## src/rtl/am2940_pkg.sv

```systemverilog
// Shared types for the AM2940 DMA sequencing master: AM2940 instruction codes,
// control-register done modes and the controller state encoding.
package am2940_pkg;

  typedef enum logic [2:0] {
    WR_CR  = 3'd0,
    RD_CR  = 3'd1,
    RD_WC  = 3'd2,
    RD_AC  = 3'd3,
    REINIT = 3'd4,
    LD_AC  = 3'd5,
    LD_WC  = 3'd6,
    EN_CNT = 3'd7
  } am_instr_e;

  // Done modes held in CR[1:0]; CR[2] selects address decrement when set.
  localparam logic [1:0] DONE_WC_DEC   = 2'b00;
  localparam logic [1:0] DONE_WC_INC   = 2'b01;
  localparam logic [1:0] DONE_ADDR_CMP = 2'b10;
  localparam logic [1:0] DONE_NONE     = 2'b11;

  // Last beat index before an overrun is declared (256 acked beats).
  localparam logic [8:0] BEAT_LAST = 9'd255;

  typedef enum logic [2:0] {
    S_IDLE,
    S_WCR,
    S_LDA,
    S_LDW,
    S_RUN,
    S_RDBK,
    S_FIN,
    S_REINIT
  } ctrl_state_e;

endpackage

```

## src/rtl/am2940_dma_ctrl_if.sv

```systemverilog
// AM2940 instruction bus plus memory-beat handshake. The controller drives the
// master side; the AM2940 and memory responder sit on the slave side.
interface am2940_dma_ctrl_if;
  import am2940_pkg::*;

  am_instr_e   am_i;
  logic [7:0]  am_din;
  logic [7:0]  am_dout;
  logic [7:0]  am_addr;
  logic        am_done;
  logic        mem_req;
  logic [7:0]  mem_addr;
  logic        mem_ack;

  modport master (
    output am_i, am_din, mem_req, mem_addr,
    input  am_dout, am_addr, am_done, mem_ack
  );

  modport slave (
    input  am_i, am_din, mem_req, mem_addr,
    output am_dout, am_addr, am_done, mem_ack
  );

endinterface

```

## src/rtl/am2940_dma_ctrl.sv

```systemverilog
// Sequencing master for the AM2940: programs CR/AC/WC, steps one count per
// acked memory beat, reads WC back. `AM2940_DMA_REPEAT_EN adds repeat passes.
module am2940_dma_ctrl
  import am2940_pkg::*;
(
  input  logic       clk,
  input  logic       reset,
  input  logic       start,
`ifdef AM2940_DMA_REPEAT_EN
  input  logic       repeat_mode,
`endif
  input  logic [2:0] cmd,
  input  logic [7:0] start_addr,
  input  logic [7:0] word_cnt,
  output logic       busy,
  output logic       fin,
  output logic       err,
  output logic [7:0] wc_status,
  am2940_dma_ctrl_if.master bus
);

  ctrl_state_e state_q, state_d;
  logic [2:0]  cmd_q, cmd_d;
  logic [7:0]  addr_q, addr_d;
  logic [7:0]  wc_q, wc_d;
  logic [7:0]  wc_status_q, wc_status_d;
  logic        err_q, err_d;
  logic [8:0]  beat_q, beat_d;
`ifdef AM2940_DMA_REPEAT_EN
  logic        repeat_q, repeat_d;
`endif

  // NOTE: reset is synchronous and every flop uses <= so all state updates
  // together at the edge, independent of evaluation order.
  always_ff @(posedge clk) begin
    if (reset) begin
      state_q     <= S_IDLE;
      cmd_q       <= '0;
      addr_q      <= '0;
      wc_q        <= '0;
      wc_status_q <= '0;
      err_q       <= 1'b0;
      beat_q      <= '0;
`ifdef AM2940_DMA_REPEAT_EN
      repeat_q    <= 1'b0;
`endif
    end else begin
      state_q     <= state_d;
      cmd_q       <= cmd_d;
      addr_q      <= addr_d;
      wc_q        <= wc_d;
      wc_status_q <= wc_status_d;
      err_q       <= err_d;
      beat_q      <= beat_d;
`ifdef AM2940_DMA_REPEAT_EN
      repeat_q    <= repeat_d;
`endif
    end
  end

  // NOTE: every signal assigned here gets a default first, so no path can
  // leave one unassigned and infer a latch.
  always_comb begin
    state_d     = state_q;
    cmd_d       = cmd_q;
    addr_d      = addr_q;
    wc_d        = wc_q;
    wc_status_d = wc_status_q;
    err_d       = err_q;
    beat_d      = beat_q;
`ifdef AM2940_DMA_REPEAT_EN
    repeat_d    = repeat_q;
`endif
    bus.am_i    = RD_AC;
    bus.am_din  = '0;
    bus.mem_req = 1'b0;
    fin         = 1'b0;

    unique case (state_q)
      S_IDLE: begin
        if (start) begin
          cmd_d   = cmd;
          addr_d  = start_addr;
          wc_d    = word_cnt;
          err_d   = 1'b0;
          beat_d  = '0;
`ifdef AM2940_DMA_REPEAT_EN
          repeat_d = repeat_mode;
`endif
          state_d = S_WCR;
        end
      end
      S_WCR: begin
        bus.am_i   = WR_CR;
        bus.am_din = {5'b0, cmd_q};
        state_d    = S_LDA;
      end
      S_LDA: begin
        bus.am_i   = LD_AC;
        bus.am_din = addr_q;
        state_d    = S_LDW;
      end
      S_LDW: begin
        bus.am_i   = LD_WC;
        bus.am_din = wc_q;
        state_d    = S_RUN;
      end
      S_RUN: begin
        bus.mem_req = 1'b1;
        if (bus.mem_ack) begin
          // Counters advance on the same edge that completes the beat.
          bus.am_i = EN_CNT;
          beat_d   = beat_q + 9'd1;
          if (bus.am_done) begin
            state_d = S_RDBK;
          end else if (beat_q == BEAT_LAST) begin
            err_d   = 1'b1;
            state_d = S_RDBK;
          end
        end
      end
      S_RDBK: begin
        bus.am_i    = RD_WC;
        wc_status_d = bus.am_dout;
        state_d     = S_FIN;
      end
      S_FIN: begin
        fin     = 1'b1;
        state_d = S_IDLE;
`ifdef AM2940_DMA_REPEAT_EN
        // The host keeps repeating by holding repeat_mode through each pass.
        repeat_d = repeat_mode;
        if (repeat_q) begin
          beat_d  = '0;
          state_d = S_REINIT;
        end
`endif
      end
`ifdef AM2940_DMA_REPEAT_EN
      S_REINIT: begin
        bus.am_i = REINIT;
        state_d  = S_RUN;
      end
`endif
      default: state_d = S_IDLE;
    endcase
  end

  assign busy         = (state_q != S_IDLE);
  assign err          = err_q;
  assign wc_status    = wc_status_q;
  assign bus.mem_addr = bus.am_addr;

endmodule

```

## src/flat_wrapper.sv

```systemverilog
// flat-port wrapper written by rule: the top's interface ports become plain ports
module am2940_dma_ctrl_flat import am2940_pkg::*;
  (clk, reset, start, cmd, start_addr, word_cnt, busy, fin, err, wc_status, bus_am_i, bus_am_din, bus_mem_req, bus_mem_addr, bus_am_dout, bus_am_addr, bus_am_done, bus_mem_ack);
  am2940_dma_ctrl_if bus_i ();
  input  logic clk;
  input  logic reset;
  input  logic start;
  input  logic [2:0] cmd;
  input  logic [7:0] start_addr;
  input  logic [7:0] word_cnt;
  output logic busy;
  output logic fin;
  output logic err;
  output logic [7:0] wc_status;
  output wire logic [$bits(bus_i.am_i)-1:0] bus_am_i;
  output wire logic [$bits(bus_i.am_din)-1:0] bus_am_din;
  output wire logic [$bits(bus_i.mem_req)-1:0] bus_mem_req;
  output wire logic [$bits(bus_i.mem_addr)-1:0] bus_mem_addr;
  input wire logic [$bits(bus_i.am_dout)-1:0] bus_am_dout;
  input wire logic [$bits(bus_i.am_addr)-1:0] bus_am_addr;
  input wire logic [$bits(bus_i.am_done)-1:0] bus_am_done;
  input wire logic [$bits(bus_i.mem_ack)-1:0] bus_mem_ack;
  assign bus_am_i = bus_i.am_i;
  assign bus_am_din = bus_i.am_din;
  assign bus_mem_req = bus_i.mem_req;
  assign bus_mem_addr = bus_i.mem_addr;
  assign bus_i.am_dout = bus_am_dout;
  assign bus_i.am_addr = bus_am_addr;
  assign bus_i.am_done = bus_am_done;
  assign bus_i.mem_ack = bus_mem_ack;
  am2940_dma_ctrl u_core (.clk(clk), .reset(reset), .start(start), .cmd(cmd), .start_addr(start_addr), .word_cnt(word_cnt), .busy(busy), .fin(fin), .err(err), .wc_status(wc_status), .bus(bus_i));
endmodule
```

## config.mk

```make
export PLATFORM = asap7
export DESIGN_NAME = am2940_dma_ctrl_flat
export DESIGN_NICKNAME = d
export VERILOG_FILES = /design/src/rtl/am2940_pkg.sv /design/src/rtl/am2940_dma_ctrl_if.sv /design/src/rtl/am2940_dma_ctrl.sv /design/src/flat_wrapper.sv
export SDC_FILE = /design/constraint.sdc
export NUM_CORES = 1
export LEC_CHECK = 0
export BUFFER_PORTS_ARGS = -buffer_cell BUFx2_ASAP7_75t_R
export CAP_MARGIN = 20
export CORE_ASPECT_RATIO = 1.25
export CORE_UTILIZATION = 45
export CORNER = BC
export DETAILED_ROUTE_END_ITERATION = 12
export PLACE_DENSITY = 0.72
export SYNTH_ARGS = -nofsm -noshare
export SYNTH_HDL_FRONTEND = slang
export SYNTH_SLANG_ARGS = --single-unit
```

## constraint.sdc

```tcl
# times in ps, capacitances in fF
create_clock -name clk -period 318 [get_ports clk]
set_clock_uncertainty 5 [all_clocks]
set_input_delay 63.6 -clock clk [delete_from_list [all_inputs] [get_ports clk]]
set_output_delay 63.6 -clock clk [all_outputs]
set_load 3 [all_outputs]
```

; ---- Word level (Yosys, flattened, before mapping)
; Index checks and enable logic that the tools add are counted.
[totals]
register_bits = 40
latchBits = 0
ramBits = 0
mem_bits_ro = 0
input_bits = 40
wordCells = 45
memories = 0
[op_classes]
n_addsub = 1
multipliers = 0
div_mod_pow = 0
magnitude_cmp = 0
n_eq_ne = 12
n_shift = 0
muxes = 18
bitwise_logic = 0
reduce_logical = 7
[op_table]
columns = operator, count
row1 = one-hot mux 8 bit (3 select lines), 1
row2 = two-way mux 9 bit, 2
row3 = one-hot mux 3 bit (6 select lines), 1
row4 = one-hot mux 9 bit (2 select lines), 1
row5 = two-way mux 3 bit, 5
row6 = one-hot mux 3 bit (5 select lines), 1
row7 = "adder 9 x 1 -> 9 bit, second input constant", 1
row8 = "equality test 3 bit, second input constant", 3
row9 = "equality test 9 x 8 -> 1 bit, second input constant", 1
row10 = "equality test 3 x 2 -> 1 bit, second input constant", 2
row11 = two-way mux 1 bit, 6
row12 = "inequality test 2 bit, second input constant", 3
row13 = AND reduction 3 bit, 2
row14 = AND reduction 5 bit, 1
row15 = "equality test 3 x 1 -> 1 bit, second input constant", 1
row16 = logical NOT 3 bit, 1
row17 = "inequality test 3 x 2 -> 1 bit, second input constant", 1
row18 = nonzero test 3 bit, 1
row19 = "inequality test 2 x 1 -> 1 bit, second input constant", 1
row20 = one-hot mux 1 bit (2 select lines), 1
row21 = AND reduction 2 bit, 1
row22 = nonzero test 2 bit, 1

; ---- Logic depth before layout (Yosys ltp)
; Gate-level depths: netlist (run 1).
[depth]
word_depth = 5
depth_mapped = 7
mapped_depth_nobuf = 4

; ---- Least setup slack after synthesis (run 1)
; No wires, ideal clock.
[synth_path]
path_kind = register to output
start = reg u_core.state_q[0]
end = out bus_am_din[0]
t_arrival_ps = 138.2
slack_ps = 111.2
stages_incl_launch_ff = 6
n_path_buf = 1
cell_sequence = DFFHQNx1 > BUFx2 > AND2x2 > AO21x1 > OAI22x1 > AND2x2
[synth_via]
elab_chain_len = 2
word_cells_on_any_way = 4
[synth_rtl]
columns = item, line
row1 = from (decl), am2940_dma_ctrl.sv:22  ; ctrl_state_e state_q, state_d;
row2 = from (signal assigned), am2940_dma_ctrl.sv:48  ; state_q <= state_d;
row3 = equality test 3 x 2 -> 1 bit or equality test 3 x 1 -> 1 bit (tied branches), am2940_dma_ctrl.sv:79  ; unique case (state_q)
row4 = one-hot mux 8 bit (3 select lines) (*), am2940_dma_ctrl.sv:79
row5 = to (decl), flat_wrapper.sv:16  ; output wire logic [$bits(bus_i.am_din)-1:0] bus_am_din;
; Every way passes the cells marked *; elsewhere a longest branch is shown, timed or not.

; ---- Worst setup path after layout (run 1)
[layout_path]
start = reg u_core.state_q[0]
end = out bus_am_din[2]
; Same word-level chain as after synthesis.

==> impl_metrics.json, run 1 <==
{
  "nNetsFinal": 314,
  "cpPeakStageDelay_ps": 68,
  "grt_remaining_overflow": 0,
  "final_cells": 340,
  "worst_pin_slew_ps": 94.9,
  "setup_violations": 0,
  "final_area_um2": 34.5,
  "fin_tns_setup_ps": 0,
  "synth_area_per_cell_um2": 0.127,
  "dr_wl_m3_um": 237,
  "routed_wl_um": 523,
  "crit_fanout": 12,
  "slowest_stage": "DFFHQNx1",
  "dp_slack_ps": 61.6,
  "grt_pass1_vias": 2068,
  "synth_ff_type": "DFFHQNx1",
  "maxSlewViolCount": 0,
  "antenna_cells": 0,
  "p_leak_nw": 21.0,
  "viasPerCell": 6.18,
  "layout_setup_ws_ps": 16.8,
  "dp.final_hpwl_um": 392,
  "final_hold_viol_count": 0,
  "drt-m2-wl_um": 211,
  "ant_nets": 0,
  "cp-start-kind": "flop",
  "fillers": 370,
  "layout-drive-gt1-share": 0.471,
  "portBuffers": 54,
  "initial_core_util": 0.460,
  "rsz0062_at_grt": "false",
  "seq_area_frac_synth": 0.396,
  "synth_area_um2": 29.4,
  "critPathArrivalTime_ps": 233,
  "fmax_ghz": 3.32,
  "cts.sinks": 40,
  "yosysWarnings": 1,
  "cts_root_buf": "BUFx2",
  "peakVddDrop_uv": 2310,
  "routed-wl-m4_um": 47,
  "crit_family": "flip-flops",
  "relSlewSlack": 0.703,
  "cts_tree": "built",
  "drt_iter0_markers": 50,
  "dp.cells": 333,
  "die-area_um2": 102,
  "clock_latency_ps": 39,
  "hold_path_class": "input port to flop",
  "holdWs_ps": 27.7,
  "ys_async_sr_fraction": 0,
  "grt_start_max_net_pins": 34,
  "drc": 0,
  "multi_input_area_um2": 14.8,
  "final-seq-area_um2": 11.7,
  "ctsResizeCount": 0,
  "final_core_util": 0.539,
  "p_per_area_nw_per_um2": 13000,
  "grt_usage": 0.0651,
  "numCtsBuffers": 5,
  "grt_first_pass_wirelength_um": 874,
  "clk_pin_slew_ps": 25,
  "syn_nets": 271,
  "cts-htree-levels": 2,
  "period_needed_ps": 301,
  "num_vias": 2100,
  "cts_setup_buffers": 0,
  "place_area_um2": 33.9,
  "clockBufferDepth": 2,
  "synth_cell_type_count": 29,
  "ios": 71,
  "path_buf_inv": 2,
  "core_area_um2": 64.0,
  "die_h_um": 11.0,
  "syn_to_final_growth_pct": 17.1,
  "ys_ff_latch": 40,
  "die_width_um": 9.23,
  "hold_buffers": 0,
  "p_total_uw": 447,
  "critical_path_class": "flop to output pin",
  "worst_ep_required_time_ps": 249,
  "wl_per_cell_um": 1.54,
  "firstDrtPassIters": 3,
  "row_count": 33,
  "cap_violations": 0,
  "status": "completed",
  "post-route-period-util": 0.947,
  "gp_congestion": 0.520,
  "worstPathCellList": "INVx1, NAND2x1, OAI22x1, AND2x2, BUFx2",
  "timing.critical_path.to_type": "output pin",
  "synthCells": 231
}
state kept, by name, summed over array words and instances (netlist names):
register,flops
u_core.addr_q,8
u_core.beat_q,9
u_core.cmd_q,3
u_core.err,1
u_core.state_q,3
u_core.wc_q,8
u_core.wc_status,8
kinds of logic after synthesis:
family                 after synthesis  synth area share
AOI/OAI and AO/OA                   57             0.229
buffers and inverters               48             0.101
DFF                                 40             0.396
and+or+nand+nor                     86             0.274
per-layer routing:
metal  track usage  part of all wire  up-vias
M1               -                 -      865
M2           0.135              0.40     1081
M3           0.123              0.45      107
M4          0.0320             0.090       39
M5          0.0278             0.052        8
M6         0.00250                 0        0
M7               0                 0        -
worst paths after layout:
kind / startpoint / end / slack, ps / depth (start not counted)
max: u_core.state_q[0] / bus_am_din[2] / 17 / 5
min: reset / u_core.state_q[1] / 28 / 2
max reg2reg: u_core.state_q[0] / u_core.beat_q[3] / 91 / 5
min reg2reg: u_core.beat_q[4] / u_core.beat_q[4] / 40 / 1
worst register-to-register path, stage by stage (launching register included):
cell and delay (ps):
DFFHQNx1 68, BUFx3 27, AND4x2 38, AO31x2 41, AND3x4 27, OA21x2 15
final cells by class:
type | count | share of cell area
tap | 66 | 0.0558
multi-input combinational | 143 | 0.430
timing repair buffer | 59 | 0.127
inverter | 25 | 0.0321
clock buffer | 7 | 0.0173
sequential | 40 | 0.338
cells in the mapped netlist (4+ instances only):
library cell  number  area [um^2]
AO21x1             9        0.787
NOR2x1             6        0.525
AOI21x1            5        0.583
INVx1             24         1.05
DFFHQNx1          40         11.7
AND2x2            13         1.14
NAND2x1           34         2.97
AND3x1             6        0.525
OAI22x1            4        0.583
OA211x2           34         3.97
BUFx2             19         1.39
OR2x2              9        0.787
cells in the final DEF (no fill, tap or decap), drive strengths merged:
cell / instances
INV: 25
NAND3: 1
AOI221: 1
NAND2: 34
AO31: 1
AND5: 2
AO21: 9
AND4: 4
DFFHQN: 40
OAI22: 4
AND3: 8
NOR2: 6
NOR3: 2
OR3: 3
BUF: 66
OR5: 1
OR4: 3
AOI21: 5
OA21: 2
AND2: 13
OR2: 9
OA211: 34
AOI211: 1
power breakdown:
| group | total, mW | internal, mW | switching, mW | leakage, nW |
|---|---|---|---|---|
| Combinational | 0.125 | 0.0623 | 0.0628 | 14.1 |
| Sequential | 0.224 | 0.211 | 0.0133 | 6.52 |
| Clock | 0.0974 | 0.0364 | 0.0610 | 0.391 |
Power figures use the tool's default switching activity.
==> run 2, diff against run 1 <==
--- a/config.mk
+++ b/config.mk
@@ -11,6 +11,7 @@
 export CORE_UTILIZATION = 45
 export CORNER = BC
 export DETAILED_ROUTE_END_ITERATION = 12
+export GPL_TIMING_DRIVEN = 0
 export PLACE_DENSITY = 0.72
 export SYNTH_ARGS = -nofsm -noshare
 export SYNTH_HDL_FRONTEND = slang
==> impl_metrics.json, run 2 (synthesized netlist as in run 1, its figures left out) <==
{
  "numCtsBuffers": 5,
  "cts-htree-levels": 2,
  "cts.sinks": 40,
  "top_register": "u_core.beat_q",
  "p_per_area_nw_per_um2": 12800,
  "antenna_cells": 0,
  "clockBufferDepth": 2,
  "crit_start": "u_core.state_q[0]",
  "die_width_um": 9.23,
  "ant_nets": 0,
  "p_leak_nw": 22.6,
  "hold_buffers": 0,
  "clock_latency_ps": 41,
  "syn_to_final_growth_pct": 24.2,
  "grt_start_max_net_pins": 13,
  "worstHoldStart": "reset",
  "reg2reg_to": "u_core.cmd_q[0]",
  "cts_root_buf": "BUFx2",
  "critPathArrivalTime_ps": 209,
  "setup_violations": 0,
  "rsz0062_at_grt": "false",
  "final_cell_mix": "BUFx2, DFFHQNx1, NAND2x1, OA211x2, INVx1",
  "r2r_slack_ps": 125,
  "dp.final_hpwl_um": 459,
  "fmax_ghz": 3.61,
  "crit_fanout": 10,
  "die_h_um": 11.0,
  "timing.rr.start": "u_core.state_q[2]",
  "row_count": 33,
  "ios": 71,
  "portBuffers": 62,
  "hold_depth": 2,
  "relSlewSlack": 0.821,
  "core_area_um2": 64.0,
  "viasPerCell": 6.05,
  "status": "completed",
  "cap_violations": 0,
  "num_vias": 2219,
  "hold_path_class": "input port to flop",
  "wl_per_cell_um": 1.59,
  "nNetsFinal": 340,
  "min_to": "u_core.state_q[1]",
  "firstDrtPassIters": 4,
  "worstPathCellList": "INVx1, NAND2x1, OAI22x1, AND2x2, BUFx2",
  "grt_first_pass_wirelength_um": 965,
  "cp-start-kind": "flop",
  "period_needed_ps": 277,
  "clk_pin_slew_ps": 30,
  "holdWs_ps": 26.0,
  "routed_wl_um": 583,
  "grt_remaining_overflow": 0,
  "cts_tree": "built",
  "slowest_stage": "DFFHQNx1",
  "cpPeakStageDelay_ps": 53,
  "drc": 0,
  "die-area_um2": 102,
  "reg2regPathDepth": 6,
  "place_area_um2": 35.9,
  "worst_ep_required_time_ps": 249,
  "layout_commonest_cell": "BUFx2",
  "gp_congestion": 0.526,
  "ctsResizeCount": 0,
  "drt_iter0_markers": 78,
  "peakVddDrop_uv": 2350,
  "grt_pass1_vias": 2238,
  "final_hold_viol_count": 0,
  "grt_usage": 0.0728,
  "final_area_um2": 36.6,
  "layout-drive-gt1-share": 0.518,
  "timing.critical_path.to_type": "output pin",
  "critical_path_class": "flop to output pin",
  "largest_reg_flops": 9,
  "cts_setup_buffers": 0,
  "fin_tns_setup_ps": 0,
  "maxSlewViolCount": 0,
  "initial_core_util": 0.460,
  "worst_pin_slew_ps": 57.4,
  "post-route-period-util": 0.871
}
[run 2: critical path: cells and delay by family (launching register included)]
kind                   cells  cell delay [ps]
DFF                        1               53
and+or+nand+nor            2               52
buffers and inverters      2               48
AOI/OAI and AO/OA          1               13
[run 2: metal layers]
layer / track usage / vias to the layer above / wire, um
M1: - / 918 / -
M2: 0.146 / 1135 / 214
M3: 0.141 / 119 / 277
M4: 0.0348 / 47 / 53
M5: 0.0365 / 0 / 38
M6: 0 / 0 / 0
M7: 0 / - / 0
[run 2: worst max path at each step]
stage                          endpoint  slack (ps)  depth (start not counted)
after floorplan           bus_am_din[0]         111                          5
after global routing      bus_am_din[2]          31                          5
final                     bus_am_din[2]          41                          5
after detailed placement  bus_am_din[1]          89                          5
after global placement    bus_am_din[2]          90                          5
after CTS                 bus_am_din[2]          42                          5
[run 2: stage by stage]
| step | setup slack, ps | cells | utilization | power (mW) |
|---|---|---|---|---|
| 2_1_floorplan | 111 | 231 | - | 0.339 |
| 3_3_place_gp | 90.0 | 359 | 0.561 | 0.371 |
| 3_5_place_dp | 89.5 | 359 | 0.561 | 0.371 |
| 4_1_cts | 42.4 | 367 | 0.571 | 0.468 |
| 5_1_grt | 30.6 | 367 | 0.571 | 0.481 |
| 6_report | 40.9 | 367 | 0.571 | 0.466 |
[run 2: layout make-up]
cell class                 count  area, um^2
timing repair buffer          62        4.52
clock buffer                   7       0.598
buffer                        23        1.85
fill                         394        27.4
tap                           66        1.92
inverter                      25        1.11
multi-input combinational    143        14.8
clock inverter                 1      0.0729
sequential                    40        11.7
[run 2: report_power, final]
group          total (mW)  switching [mW]  internal [mW]
logic               0.141          0.0714         0.0698
clock network       0.104          0.0655         0.0382
registers           0.221          0.0101          0.211
==> run 3, diff against run 2 <==
--- a/config.mk
+++ b/config.mk
@@ -7,7 +7,6 @@
 export LEC_CHECK = 0
 export BUFFER_PORTS_ARGS = -buffer_cell BUFx2_ASAP7_75t_R
 export CAP_MARGIN = 20
-export CORE_ASPECT_RATIO = 1.25
 export CORE_UTILIZATION = 45
 export CORNER = BC
 export DETAILED_ROUTE_END_ITERATION = 12
==> impl_metrics.json, run 3 (synthesized netlist as in run 1, its figures left out) <==
{
  "ctsResizeCount": 0,
  "grt_first_pass_wirelength_um": 962,
  "dr_wl_m3_um": 270,
  "grt_remaining_overflow": 0,
  "layout-drive-gt1-share": 0.518,
  "highest_layer": "M5",
  "peakVddDrop_uv": 2980,
  "grt_usage": 0.0747,
  "final_hold_viol_count": 0,
  "initial_core_util": 0.467,
  "critPathArrivalTime_ps": 211,
  "cpPeakStageDelay_ps": 54,
  "fillers": 369,
  "critical_path_class": "flop to output pin",
  "cap_violations": 0,
  "setup_violations": 0,
  "path_buf_inv": 2,
  "portBuffers": 62,
  "worst_ep_required_time_ps": 249,
  "slowest_stage": "DFFHQNx1",
  "top_register": "u_core.beat_q",
  "layout_commonest_cell": "BUFx2",
  "viasPerCell": 6.26,
  "status": "completed",
  "wl_per_cell_um": 1.68,
  "worstPathCellList": "INVx1, NAND2x1, OAI22x1, AND2x2, BUFx2",
  "core_area_um2": 63.0,
  "drt_iter0_markers": 21,
  "cts_tree": "built",
  "hold_buffers": 0,
  "crit_family": "flip-flops",
  "worst_pin_slew_ps": 58.6,
  "fin_tns_setup_ps": 0,
  "grt_start_max_net_pins": 13,
  "final-seq-area_um2": 11.7,
  "dp.cells": 351,
  "antenna_cells": 0,
  "die_width_um": 10.1,
  "gp_congestion": 0.550,
  "ios": 71,
  "clockBufferDepth": 2,
  "p_per_area_nw_per_um2": 12800,
  "cts-htree-levels": 2,
  "routed-wl-m4_um": 81,
  "final_cells": 359,
  "maxSlewViolCount": 0,
  "cts.sinks": 40,
  "clock_latency_ps": 39,
  "cp-start-kind": "flop",
  "die_h_um": 10.1,
  "period_needed_ps": 280,
  "p_leak_nw": 22.6,
  "multi_input_area_um2": 14.8,
  "ant_nets": 0,
  "p_total_uw": 466,
  "fmax_ghz": 3.58,
  "firstDrtPassIters": 4,
  "nNetsFinal": 340,
  "numCtsBuffers": 5,
  "final_cell_mix": "BUFx2, DFFHQNx1, NAND2x1, OA211x2, INVx1",
  "syn_to_final_growth_pct": 23.4,
  "die-area_um2": 102,
  "timing.critical_path.to_type": "output pin",
  "cts_setup_buffers": 0,
  "dp.final_hpwl_um": 470,
  "relSlewSlack": 0.817,
  "row_count": 29,
  "routed_wl_um": 603,
  "rsz0062_at_grt": "false",
  "drt-m2-wl_um": 218,
  "post-route-period-util": 0.879,
  "largest_reg_flops": 9,
  "r2r_slack_ps": 125,
  "holdWs_ps": 27.0,
  "clk_pin_slew_ps": 28,
  "grt_pass1_vias": 2235,
  "crit_fanout": 10,
  "drc": 0,
  "hold_path_class": "input port to flop",
  "num_vias": 2246,
  "cts_root_buf": "BUFx2"
}
run 3: worst register-to-register path, stage by stage, from the launching register on:
cell	delay, ps
DFFHQNx1	45
BUFx2	28
AND3x1	27
NAND2x1	19
BUFx3	29
NAND2x1	13
OA211x2	20
run 3: where the power goes:
part           leakage [nW]  switching [mW]  internal (mW)
sequential             6.52          0.0104          0.211
clock                 0.440          0.0640         0.0381
combinational          15.6          0.0720         0.0699
run 3: path summary, 6_finish.rpt:
path                           from                 to  cells past startpoint
hold / removal                reset  u_core.state_q[1]                      2
setup reg to reg  u_core.state_q[2]   u_core.addr_q[7]                      6
setup / recovery  u_core.state_q[0]      bus_am_din[2]                      5
hold reg to reg    u_core.beat_q[4]   u_core.beat_q[4]                      1
run 3: area by class of cell:
class / instances / area share
flip-flops and latches: 40 / 0.321
repair buffers: 62 / 0.124
multi-input cells: 143 / 0.408
clock buffers: 7 / 0.0165
inverters: 25 / 0.0305
plain buffers: 23 / 0.0510
well taps: 58 / 0.0466
clock inverters: 1 / 0.00201
run 3: metal layers:
| metal | track usage | vias to the layer above |
|---|---|---|
| M7 | 0 | - |
| M6 | 0 | 0 |
| M5 | 0.0317 | 0 |
| M4 | 0.0470 | 39 |
| M3 | 0.139 | 134 |
| M2 | 0.152 | 1155 |
| M1 | - | 918 |
run 3: stage by stage:
step,util,area (um^2),worst slack [ps]
after floorplan,-,29.4,111
after global placement,0.566,35.6,86.8
after detailed placement,0.566,35.6,87.1
after CTS,0.576,36.3,38.5
after global routing,0.576,36.3,29.0
final,0.576,36.3,38.4
